[config.mk]
export PLATFORM = ihp-sg13g2
export DESIGN_NAME = spi_burst_arbiter
export DESIGN_NICKNAME = d
export VERILOG_FILES = /design/src/rtl/spi_burst_arbiter.sv
export SDC_FILE = /design/constraint.sdc
export NUM_CORES = 1
export LEC_CHECK = 0
export ABC_AREA = 1
export BUFFER_PORTS_ARGS = -buffer_cell sg13g2_buf_2
export CAP_MARGIN = 20
export CORE_ASPECT_RATIO = 1.5
export CORE_MARGIN = 30
export CORE_UTILIZATION = 53
export CTS_CLUSTER_DIAMETER = 80
export DETAILED_ROUTE_END_ITERATION = 12
export PLACE_DENSITY = 0.9
export SLEW_MARGIN = 5
export SYNTH_ARGS = -nofsm -noshare
export SYNTH_HDL_FRONTEND = slang
export SYNTH_SLANG_ARGS = --single-unit
[constraint.sdc]
create_clock -name clk -period 1.9 [get_ports clk]
set_input_delay 0.19 -clock clk [delete_from_list [all_inputs] [get_ports clk]]
set_output_delay 0.19 -clock clk [all_outputs]
set_load 0.01 [all_outputs]
[src/rtl/spi_burst_arbiter.sv]
// spi_burst_arbiter: shares one byte-level SPI master among NUM_CLIENTS
// burst requesters, round-robin per burst, with a per-client chip select.
module spi_burst_arbiter #(
  parameter int NUM_CLIENTS = 4,
  parameter int DATA_WIDTH  = 8,
  parameter int CS_GAP      = 2
) (
  input  logic                              clk,
  input  logic                              rst_n,
  input  logic [NUM_CLIENTS*DATA_WIDTH-1:0] c_tx_data,
  input  logic [NUM_CLIENTS-1:0]            c_tx_valid,
  input  logic [NUM_CLIENTS-1:0]            c_tx_last,
  output logic [NUM_CLIENTS-1:0]            c_tx_ready,
  output logic [DATA_WIDTH-1:0]             c_rx_data,
  output logic [NUM_CLIENTS-1:0]            c_rx_valid,
  output logic [DATA_WIDTH-1:0]             m_tx_data,
  output logic                              m_tx_valid,
  input  logic                              m_tx_ready,
  input  logic [DATA_WIDTH-1:0]             m_rx_data,
  input  logic                              m_rx_valid,
  output logic [NUM_CLIENTS-1:0]            cs_n,
  output logic [$clog2(NUM_CLIENTS)-1:0]    grant_id,
  output logic                              busy
);

  localparam int GW = $clog2(NUM_CLIENTS);
  localparam int CW = $clog2(CS_GAP + 1);

  localparam logic [2:0] S_IDLE  = 3'd0;
  localparam logic [2:0] S_SETUP = 3'd1;
  localparam logic [2:0] S_ISSUE = 3'd2;
  localparam logic [2:0] S_WAIT  = 3'd3;
  localparam logic [2:0] S_GAP   = 3'd4;

  logic [2:0]             r_state;
  logic [GW-1:0]          r_grant;
  logic [GW-1:0]          r_last;
  logic                   r_lflag;
  logic [CW-1:0]          r_cnt;
  logic [NUM_CLIENTS-1:0] r_cs_n;
  logic [DATA_WIDTH-1:0]  r_mtx_data;
  logic                   r_mtx_valid;
  logic [DATA_WIDTH-1:0]  r_rx_data;
  logic [NUM_CLIENTS-1:0] r_rx_valid;

  logic                   w_found;
  logic [GW-1:0]          w_win;
  logic [GW-1:0]          w_idx;
  logic [NUM_CLIENTS-1:0] w_win_oh;
  logic [NUM_CLIENTS-1:0] w_sel;
  logic [DATA_WIDTH-1:0]  w_byte;
  logic                   w_vld;
  logic                   w_last;
  logic                   w_xfer;

  // Scan starts one past the last burst owner so every requester
  // is reached within NUM_CLIENTS bursts.
  always_comb begin
    w_found = 1'b0;
    w_win   = '0;
    w_idx   = '0;
    for (int i = 1; i <= NUM_CLIENTS; i++) begin
      w_idx = GW'((int'(r_last) + i) % NUM_CLIENTS);
      if (!w_found && c_tx_valid[w_idx]) begin
        w_found = 1'b1;
        w_win   = w_idx;
      end
    end
  end

  assign w_win_oh = NUM_CLIENTS'(1) << w_win;
  assign w_sel    = NUM_CLIENTS'(1) << r_grant;
  assign w_byte   = c_tx_data[int'(r_grant)*DATA_WIDTH +: DATA_WIDTH];
  assign w_vld    = c_tx_valid[r_grant];
  assign w_last   = c_tx_last[r_grant];
  assign w_xfer   = (r_state == S_ISSUE) && m_tx_ready && w_vld;

  always_ff @(posedge clk or negedge rst_n) begin
    if (!rst_n) begin
      r_state     <= S_IDLE;
      r_grant     <= '0;
      r_last      <= GW'(NUM_CLIENTS - 1);
      r_lflag     <= 1'b0;
      r_cnt       <= '0;
      r_cs_n      <= '1;
      r_mtx_data  <= '0;
      r_mtx_valid <= 1'b0;
      r_rx_data   <= '0;
      r_rx_valid  <= '0;
    end else begin
      r_mtx_valid <= 1'b0;
      r_rx_valid  <= '0;
      unique case (r_state)
        S_IDLE: begin
          if (w_found) begin
            r_grant <= w_win;
            r_cs_n  <= ~w_win_oh;
            r_state <= S_SETUP;
          end
        end
        S_SETUP: r_state <= S_ISSUE;
        S_ISSUE: begin
          if (w_xfer) begin
            r_mtx_data  <= w_byte;
            r_lflag     <= w_last;
            r_mtx_valid <= 1'b1;
            r_state     <= S_WAIT;
          end
        end
        S_WAIT: begin
          if (m_rx_valid) begin
            r_rx_data  <= m_rx_data;
            r_rx_valid <= w_sel;
            if (r_lflag) begin
              r_state <= S_GAP;
              r_cs_n  <= '1;
              r_last  <= r_grant;
              r_cnt   <= CW'(CS_GAP);
            end else begin
              r_state <= S_ISSUE;
            end
          end
        end
        S_GAP: begin
          if (r_cnt <= CW'(1)) r_state <= S_IDLE;
          else r_cnt <= r_cnt - 1'b1;
        end
        default: r_state <= S_IDLE;
      endcase
    end
  end

  assign c_tx_ready = (r_state == S_ISSUE && m_tx_ready) ? w_sel : '0;
  assign c_rx_data  = r_rx_data;
  assign c_rx_valid = r_rx_valid;
  assign m_tx_data  = r_mtx_data;
  assign m_tx_valid = r_mtx_valid;
  assign cs_n       = r_cs_n;
  assign grant_id   = r_grant;
  assign busy       = (r_state != S_IDLE);

endmodule

==> impl_metrics.py, run 1 <==
metrics = {
    "sta": {
        "maxSlewHeadroom_pct": 87.3,
        "period_minus_slack_ns": 1.43,
        "slew_viol_final": 0,
        "min_period_over_period_pct": 75.0,
        "fin_tns_setup_ns": 0,
        "hold_viol": 0,
        "setup_violations": 0,
        "grt_setup_unrepaired": "false",
        "drv_fanout": 0,
        "fmax_mhz": 702,
        "fin_worst_hold_slack_ns": 0.162,
        "clock_skew_ns": 0.00412,
        "worst_slew_pin_slew_ns": 0.319,
    },
    "critical_path": {
        "r2r_end": "cs_n[2]",
        "required_ns": 2.00,
        "reg2reg_depth": 12,
        "crit_type": "reg -> reg",
        "r2r-start": "r_last[0]",
        "cp_max_fo": 7,
        "max_stage_delay_ns": 0.26,
        "path_common_cell": "nand2_1",
        "crit_slowest_cell": "dfrbpq_1",
        "r2r_setup_slack_ns": 0.47,
        "critPathLaunchType": "register",
        "cp.arrival_ns": 1.53,
        "worstPathCellList": "buf_1 -> inv_2 -> nand2_1 -> nand2_1 -> nand2_1 -> nand2_1 -> nor2_1 -> and2_1 -> nor2_1 -> nor2_1 -> nand2_1 -> nand2_1",
        "path_delay_family": "simple AND/OR/NAND/NOR gates",
        "worst-path-buf-inv": 2,
        "worst_setup_path_end_kind": "register",
        "worstSetupStartpoint": "r_last[0]",
    },
    "die": {
        "initial_utilization_pct": 55.4,
        "fp.dieArea_mm2": 0.0199,
        "dieWidth_um": 126,
        "io_pins": 84,
        "taps": 0,
        "placementRows": 25,
        "core_area_mm2": 0.00617,
        "die_y_um": 158,
    },
    "power": {
        "power.density_mw_per_mm2": 713,
        "peakVddDrop_uv": 10100,
        "power.total_uw": 3100,
        "power_leakage_uw": 0.141,
    },
    "placed_design": {
        "hpwl_um": 7880,
        "place_area_mm2": 0.00419,
        "portBuffers": 83,
        "place_congestion": 0.604,
    },
    "worst_hold_path": {
        "min_to": "c_rx_data[0]",
        "hp-start": "m_rx_data[0]",
        "holdPathStages": 2,
        "min_path_type": "in -> reg",
    },
    "routing": {
        "wl_per_cell_um": 28.1,
        "drt_iter0_drc": 139,
        "route.detailed.drc": 0,
        "drt-metal2-wl_um": 4980,
        "wl_um": 9410,
        "routed-wl-metal4_um": 477,
        "ant_nets": 0,
        "wl_metal3_um": 3940,
        "drtPass1Iterations": 4,
        "vias": 1971,
        "vias_per_cell": 5.88,
    },
    "grt": {
        "grt_max_degree": 9,
        "grt_antenna_before_repair": 0,
        "grt_usage_pct": 6.55,
        "grt_pass1_wl_um": 13700,
        "grt_overflow": 0,
        "grt_pass1_vias": 1930,
    },
    "clocking": {
        "cts.clk_slew.worst_paths_ns": 0.04,
        "clock_sinks": 35,
        "cts-resized-gates": 0,
        "cts_hold_buf": 0,
        "numCtsBuffers": 9,
        "cts_setup_buffers": 0,
        "htreeDepth": 3,
        "cts_tree": "done",
        "clk_latency_ns": 0.22,
        "cts_buffer_depth": 2,
        "cts_root_buf": "buf_4",
    },
    "cells_and_area": {
        "n_antenna_cell": 0,
        "area_delta_synth_final_pct": 27.3,
        "fin_util_pct": 70.5,
        "fillers": 300,
        "fin_nets": 384,
        "design_area_mm2": 0.00435,
        "drive_gt1_share_pct": 29.9,
    },
    "synthesis": {
        "yosysTopAreaCell": "dfrbpq_1",
        "syn_avg_cell_area_um2": 14.7,
        "ys_ff_latch": 35,
        "synth_top_cell_area_share_pct": 50.2,
        "syn-cell-area_mm2": 0.00341,
        "synthDistinctLibCells": 22,
        "netlist_top_cells_area": "dfrbpq_1 50%, nand2_1 10%, nor2_1 7.7%",
        "ys_warn_count": 1,
        "yosysSeqAreaShare_pct": 50.2,
        "syn_inst": 232,
        "synth_nets": 284,
    },
    "job": {
        "drv_cap": 0,
    },
    "outcome": {
        "outcome": "completed",
    },
}
synth_stat cells:
| cell | count |
|---|---|
| nand2_1 | 47 |
| nor2_1 | 36 |
| dfrbpq_1 | 35 |
| inv_1 | 22 |
| a22oi_1 | 20 |
| a21oi_1 | 11 |
| and2_1 | 9 |
| nand3_1 | 9 |
| o21ai_1 | 9 |
| mux2_1 | 8 |
| nor3_1 | 5 |
| inv_2 | 4 |
| buf_1 | 3 |
| buf_2 | 3 |
| nor2_2 | 3 |
| a21o_1 | 2 |
| buf_8 | 1 |
| nand2b_1 | 1 |
| nand4_1 | 1 |
| nor3_2 | 1 |
| xnor2_1 | 1 |
| xor2_1 | 1 |
cell usage in the layout, fill, tap and decap left out, types with 11 or more instances in the layout:
master    count
buf_1        13
nor2_1       36
dfrbpq_1     35
inv_1        27
a21oi_1      11
nand2_1      47
buf_2        83
a22oi_1      20
per-layer routing:
layer	vias to the layer above	share of wire (%)	global-route usage [%]
Metal1	995	-	-
Metal2	882	53	17.8
Metal3	92	42	9.47
Metal4	2	5.1	0
Metal5	-	0.053	0
through the flow:
step | instances | setup slack, ns
after floorplan | 232 | 0.865
after CTS | 335 | 0.496
after global routing | 335 | 0.297
after detailed placement | 321 | 0.514
final | 335 | 0.475
after global placement | 321 | 0.596
layout make-up:
| cell class | count | area [um2] | share of cell area [%] |
|---|---|---|---|
| Sequential cell | 35 | 1710 | 39.4 |
| Multi-Input combinational cell | 164 | 1480 | 34.0 |
| Timing Repair Buffer | 96 | 847 | 19.5 |
| Inverter | 26 | 149 | 3.42 |
| Clock buffer | 9 | 131 | 3.01 |
| Clock inverter | 5 | 27.2 | 0.626 |
cells by family after synthesis:
kind of cell	after synthesis	synth area share [%]
buf+inv	33	6.48
flops	35	50.2
mux	8	4.25
simple gates	112	25.8
xor+xnor	2	0.850
compound gates	42	12.4
how the worst max path moves through the flow:
stage                         to  depth (start not counted)
finish                   cs_n[2]                         12
global route             cs_n[3]                         13
CTS                      cs_n[2]                         12
detailed placement       cs_n[2]                         12
global placement    m_tx_data[6]                          7
floorplan           m_tx_data[0]                          7
flip-flops by register name (all words and copies together) (netlist names):
register,cells
r_last,2
c_rx_valid,4
m_tx_data,8
grant_id,2
r_lflag,1
c_rx_data,8
m_tx_valid,1
cs_n,4
r_cnt,2
r_state,3
power by group:
group          switching, uW  total (uW)  internal [uW]
Clock                    172         354            181
Sequential               139        1560           1420
Combinational            690        1190            498
Total                   1000        3100           2100
Power figures use the tool's default switching activity.
==> inputs of run 2 (changes only) <==
--- a/config.mk
+++ b/config.mk
@@ -10,10 +10,10 @@
 export CAP_MARGIN = 20
 export CORE_ASPECT_RATIO = 1.5
 export CORE_MARGIN = 30
-export CORE_UTILIZATION = 53
+export CORE_UTILIZATION = 50
 export CTS_CLUSTER_DIAMETER = 80
 export DETAILED_ROUTE_END_ITERATION = 12
-export PLACE_DENSITY = 0.9
+export PLACE_DENSITY = 0.86
 export SLEW_MARGIN = 5
 export SYNTH_ARGS = -nofsm -noshare
 export SYNTH_HDL_FRONTEND = slang
==> constraint.sdc (replaced) <==
create_clock -name clk -period 1.4 [get_ports clk]
set_input_delay 0.14 -clock clk [delete_from_list [all_inputs] [get_ports clk]]
set_output_delay 0.14 -clock clk [all_outputs]
set_load 0.01 [all_outputs]
==> run 2 against run 1 <==
Net effect:
- first-iteration DRC count shrank 12%
- clock-buffer cell count is the same
- die area grew 3.4%
- flip-flop and latch count is the same
- total power grew 37%
- cell count grew 1.5%
- sequential power grew 35%
- design area grew 1.5%
- critical path type unchanged
==> impl_metrics.py, run 2 (synthesis results as in run 1) <==
metrics = {
    "grt": {
        "grt_overflow": 0,
        "grt_max_degree": 9,
        "grt_pass1_vias": 1843,
        "grt_usage_pct": 5.88,
        "grt_antenna_before_repair": 0,
        "grt_pass1_wl_um": 12700,
    },
    "critical_path": {
        "crit_type": "reg -> reg",
        "worstSetupStartpoint": "r_last[0]",
        "reg2reg_depth": 11,
        "required_ns": 1.50,
        "r2r-start": "r_last[0]",
        "cp_max_fo": 8,
        "cp.arrival_ns": 1.35,
        "crit_slowest_cell": "dfrbpq_2",
        "worstPathCellList": "buf_2 -> inv_2 -> nand2_1 -> nand2_1 -> nor2_1 -> nor2_1 -> nand2_1 -> nand3_1 -> a21oi_1 -> nand2_1 -> nand2_1",
        "max_stage_delay_ns": 0.23,
        "r2r_end": "cs_n[2]",
        "worst_setup_path_end_kind": "register",
        "path_common_cell": "nand2_1",
        "r2r_setup_slack_ns": 0.15,
        "critPathLaunchType": "register",
    },
    "clocking": {
        "clk_latency_ns": 0.22,
        "cts.clk_slew.worst_paths_ns": 0.04,
        "cts_buffer_depth": 2,
        "cts_root_buf": "buf_4",
        "htreeDepth": 3,
        "cts_tree": "done",
        "cts_hold_buf": 0,
        "clock_sinks": 35,
        "numCtsBuffers": 9,
    },
    "sta": {
        "clock_skew_ns": 0.00443,
        "setup_violations": 0,
        "min_period_over_period_pct": 89.5,
        "finalWorstSetupSlack_ns": 0.147,
        "fmax_mhz": 798,
        "period_minus_slack_ns": 1.25,
        "hold_viol": 0,
        "worst_slew_pin_slew_ns": 0.264,
        "grt_setup_unrepaired": "false",
        "fin_tns_setup_ns": 0,
        "drv_fanout": 0,
        "maxSlewHeadroom_pct": 89.5,
        "slew_viol_final": 0,
    },
    "die": {
        "die_y_um": 161,
        "initial_utilization_pct": 51.7,
        "fp.dieArea_mm2": 0.0206,
        "dieWidth_um": 127,
        "core_area_mm2": 0.00660,
        "io_pins": 84,
        "placementRows": 26,
        "taps": 0,
    },
    "power": {
        "power_leakage_uw": 0.164,
        "peakVddDrop_uv": 13600,
        "p_switching_uw": 1340,
        "p_sw_share_pct": 31.6,
        "pwr-share-comb_pct": 39.2,
        "power.share.sequential_pct": 49.7,
        "clockPowerShare_pct": 11.1,
        "power.density_mw_per_mm2": 963,
        "internal_power_uw": 2910,
    },
    "job": {
        "drv_cap": 0,
    },
    "worst_hold_path": {
        "min_to": "c_rx_data[5]",
        "holdPathStages": 2,
        "hp-start": "m_rx_data[5]",
        "min_path_type": "in -> reg",
    },
    "routing": {
        "drt-metal2-wl_um": 4850,
        "drt_iter0_drc": 122,
        "wl_um": 8940,
        "route.detailed.drc": 0,
        "vias_per_cell": 5.65,
        "vias": 1922,
        "routed-wl-metal4_um": 348,
        "ant_nets": 0,
        "drtPass1Iterations": 4,
        "wl_metal3_um": 3750,
        "wl_per_cell_um": 26.3,
    },
    "placed_design": {
        "placedCellCount": 325,
        "hpwl_um": 7650,
        "pre_cts_ws_ns": 0.130,
        "place_congestion": 0.591,
        "portBuffers": 83,
    },
    "cells_and_area": {
        "n_antenna_cell": 0,
        "area_delta_synth_final_pct": 29.2,
        "multi_input_area_mm2": 0.00148,
        "fin_nets": 389,
        "fin_cells": 340,
        "seq_area_mm2": 0.00172,
        "drive_gt1_share_pct": 31.5,
        "fillers": 334,
        "layout_commonest_cell": "buf_2",
        "final_cell_mix": "87 x buf_2, 47 x nand2_1, 35 x nor2_1",
    },
    "outcome": {
        "outcome": "completed",
    },
}
-- run 2: cell types whose count changed in the layout (fill, tap and decap cells not counted), sizes merged --
cell	previous run	this run
buf	105	110
-- run 2: cell type report --
| type | instances | area share, % |
|---|---|---|
| clock inverters | 5 | 0.617 |
| flip-flops and latches | 35 | 38.9 |
| clock buffers | 9 | 2.96 |
| multi-input cells | 164 | 33.6 |
| inverters | 26 | 3.37 |
| repair buffers | 101 | 20.6 |
-- run 2: how the worst max path moves through the flow --
| stage | to | slack, ns | cells after the start |
|---|---|---|---|
| after floorplan | m_tx_data[0] | 0.37 | 7 |
| after global placement | cs_n[2] | 0.14 | 10 |
| after detailed placement | cs_n[2] | 0.13 | 10 |
| after CTS | cs_n[2] | 0.11 | 10 |
| after global routing | cs_n[2] | 0.01 | 11 |
| final | cs_n[2] | 0.15 | 11 |
-- run 2: what timing repair did --
action | in CTS | in global routing
gates resized for setup | 0 | 2
endpoints found under the setup margin | 0 | 4
setup buffers | 0 | 1
-- run 2: power by group through the flow --
| stage | Sequential [uW] | Clock, uW | Combinational, uW |
|---|---|---|---|
| 6_report | 2110 | 471 | 1670 |
| 5_1_grt | 2150 | 522 | 1860 |
| 4_1_cts | 2120 | 480 | 1610 |
| 3_5_place_dp | 2130 | 0 | 1600 |
| 3_3_place_gp | 2110 | 0 | 1570 |
| 2_1_floorplan | 2140 | 0 | 994 |
-- run 2: stage by stage --
stage               hold slack (ns)  power [uW]  util, %  area [um2]
detailed placement            0.283        3730     64.0        4230
floorplan                     0.237        3130        -        3410
global route                 0.0973        4530     66.8        4410
CTS                           0.108        4210     66.4        4380
finish                        0.117        4250     66.8        4410
global placement              0.283        3690     64.0        4230
-- run 2: metal layers --
metal / global-route usage (%) / vias up / share of wire [%]
Metal1: - / 1006 / -
Metal2: 15.6 / 833 / 54
Metal3: 8.65 / 83 / 42
Metal4: 0 / 0 / 3.9
Metal5: 0 / - / 0
-- run 2: critical path: cells and delay by family (launching register included) --
family / cells / cell delay, ns
AND/OR/NAND/NOR: 8 / 0.59
flip-flops: 1 / 0.23
buffers and inverters: 2 / 0.19
AO/OA/AOI/OAI: 1 / 0.13
==> inputs of run 3 (changes only) <==
--- a/config.mk
+++ b/config.mk
@@ -14,6 +14,7 @@
 export CTS_CLUSTER_DIAMETER = 80
 export DETAILED_ROUTE_END_ITERATION = 12
 export PLACE_DENSITY = 0.86
+export REMOVE_ABC_BUFFERS = 1
 export SLEW_MARGIN = 5
 export SYNTH_ARGS = -nofsm -noshare
 export SYNTH_HDL_FRONTEND = slang
==> run 3 against run 2 <==
Net effect:
- sequential share of layout area grew 0.12 points
- clock power hardly changed
- total power shrank 0.99%
- global-route usage hardly changed
- clock-buffer cell count unchanged
- flip-flop and latch count did not move
- non-clock buffer count unchanged
- first-iteration DRC count is 6.6% higher
- via count fell by 2.0%
- largest power group unchanged
- highest routed layer unchanged
==> impl_metrics.py, run 3 (synthesis results as in run 1) <==
metrics = {
    "routing": {
        "route.detailed.drc": 0,
        "wl_um": 8760,
        "ant_nets": 0,
        "wl_per_cell_um": 25.8,
        "drt_iter0_drc": 130,
        "vias": 1883,
        "drtPass1Iterations": 4,
        "vias_per_cell": 5.54,
    },
    "clocking": {
        "clock_sinks": 35,
        "htreeDepth": 3,
        "numCtsBuffers": 9,
        "cts_buffer_depth": 2,
        "cts_root_buf": "buf_4",
        "cts_tree": "done",
        "cts.clk_slew.worst_paths_ns": 0.04,
        "cts_hold_buf": 0,
        "clk_latency_ns": 0.21,
    },
    "die": {
        "initial_utilization_pct": 51.7,
        "die_y_um": 161,
        "core_area_mm2": 0.00660,
        "taps": 0,
        "fp.dieArea_mm2": 0.0206,
        "io_pins": 84,
        "placementRows": 26,
        "dieWidth_um": 127,
    },
    "sta": {
        "setup_violations": 0,
        "drv_fanout": 0,
        "min_period_over_period_pct": 90.4,
        "maxSlewHeadroom_pct": 89.5,
        "hold_viol": 0,
        "worst_slew_pin_slew_ns": 0.262,
        "slew_viol_final": 0,
        "fmax_mhz": 790,
        "fin_tns_setup_ns": 0,
        "period_minus_slack_ns": 1.27,
        "clock_skew_ns": 0.00418,
        "grt_setup_unrepaired": "false",
    },
    "cells_and_area": {
        "fin_nets": 389,
        "fin_util_pct": 66.5,
        "design_area_mm2": 0.00439,
        "fin_cells": 340,
        "final_cell_mix": "85 x buf_2, 46 x nand2_1, 35 x nor2_1, 35 x dfrbpq_1, 27 x inv_1",
        "n_antenna_cell": 0,
        "area_delta_synth_final_pct": 28.7,
        "layout_commonest_cell": "buf_2",
        "fillers": 352,
        "drive_gt1_share_pct": 30.6,
    },
    "grt": {
        "grt_overflow": 0,
        "grt_pass1_vias": 1898,
        "grt_max_degree": 9,
        "grt_pass1_wl_um": 13100,
        "grt_usage_pct": 5.93,
        "grt_antenna_before_repair": 0,
    },
    "placed_design": {
        "place_area_mm2": 0.00422,
        "portBuffers": 83,
        "hpwl_um": 7560,
        "place_congestion": 0.579,
        "placedCellCount": 325,
    },
    "critical_path": {
        "required_ns": 1.26,
        "worst_setup_path_end_kind": "primary output",
        "max_stage_delay_ns": 0.25,
        "critPathLaunchType": "register",
        "crit_type": "reg -> out",
        "worstPathCellList": "inv_1 -> nor2_1 -> buf_1 -> inv_1 -> nor2_1 -> buf_2",
        "cp_max_fo": 8,
        "crit_slowest_cell": "dfrbpq_1",
        "cp.arrival_ns": 1.13,
    },
    "power": {
        "p_sw_share_pct": 31.8,
        "internal_power_uw": 2870,
        "clockPowerShare_pct": 11.1,
        "pwr-share-comb_pct": 38.8,
        "p_switching_uw": 1340,
        "power.share.sequential_pct": 50.1,
        "peakVddDrop_uv": 8770,
        "power_leakage_uw": 0.161,
        "power.density_mw_per_mm2": 958,
    },
    "job": {
        "drv_cap": 0,
    },
    "outcome": {
        "outcome": "completed",
    },
    "worst_hold_path": {
        "min_path_type": "in -> reg",
    },
}
## run 3: changes by cell type in the layout (fill, tap and decap cells not counted)
cell,change
buf_8,-1
dfrbpq_2,-1
buf_2,-2
nand2_2,+1
dfrbpq_1,+1
nand2_1,-1
buf_1,+3
## run 3: metal layers
metal	track usage, %	vias to the layer above	wire length, um
Metal5	0	-	0
Metal4	0	0	225
Metal3	8.45	46	3470
Metal2	16.0	836	5060
Metal1	-	1001	-
## run 3: per-stage QoR
stage / hold slack, ns / power, uW / worst slack, ns
after global routing: 0.102 / 4490 / 0.0133
after detailed placement: 0.285 / 3730 / 0.112
final: 0.119 / 4210 / 0.134
after global placement: 0.283 / 3680 / 0.165
after CTS: 0.110 / 4200 / 0.0940
after floorplan: 0.237 / 3080 / -0.0855
## run 3: area by class of cell
type	instances	area [um2]	area share, %
timing repair buffer	101	887	20.2
inverter	26	149	3.39
sequential	35	1710	39.0
clock buffer	9	131	2.97
clock inverter	5	27.2	0.619
multi-input combinational	164	1490	33.8
## run 3: power groups by stage
stage | Sequential [uW] | Combinational [uW] | Clock (uW)
2_1_floorplan | 2150 | 930 | 0
3_3_place_gp | 2110 | 1570 | 0
3_5_place_dp | 2120 | 1610 | 0
4_1_cts | 2110 | 1610 | 480
5_1_grt | 2140 | 1830 | 521
6_report | 2110 | 1630 | 468
## run 3: repair_timing
item | 4_1_cts | 5_1_grt
gates resized for setup | 0 | 3
endpoints found under the setup margin | 0 | 4
setup buffers | 0 | 1
## run 3: worst paths after layout
path / slack [ns] / cells past startpoint / end / startpoint
hold / removal: 0.12 / 2 / c_rx_data[0] / m_rx_data[0]
max in group asynchronous: 0.91 / 2 / m_tx_data[6] / rst_n
hold reg to reg: 0.30 / 2 / cs_n[2] / cs_n[2]
setup / recovery: 0.13 / 6 / c_tx_ready[1] / grant_id[0]
min in group asynchronous: 0.16 / 1 / m_tx_data[0] / rst_n
setup reg to reg: 0.16 / 11 / cs_n[3] / r_last[0]
## run 3: critical path: cells and delay by family, from the launching register on
| kind | cells | cell delay, ns |
|---|---|---|
| buf+inv | 4 | 0.44 |
| simple gates | 2 | 0.22 |
| flops | 1 | 0.25 |
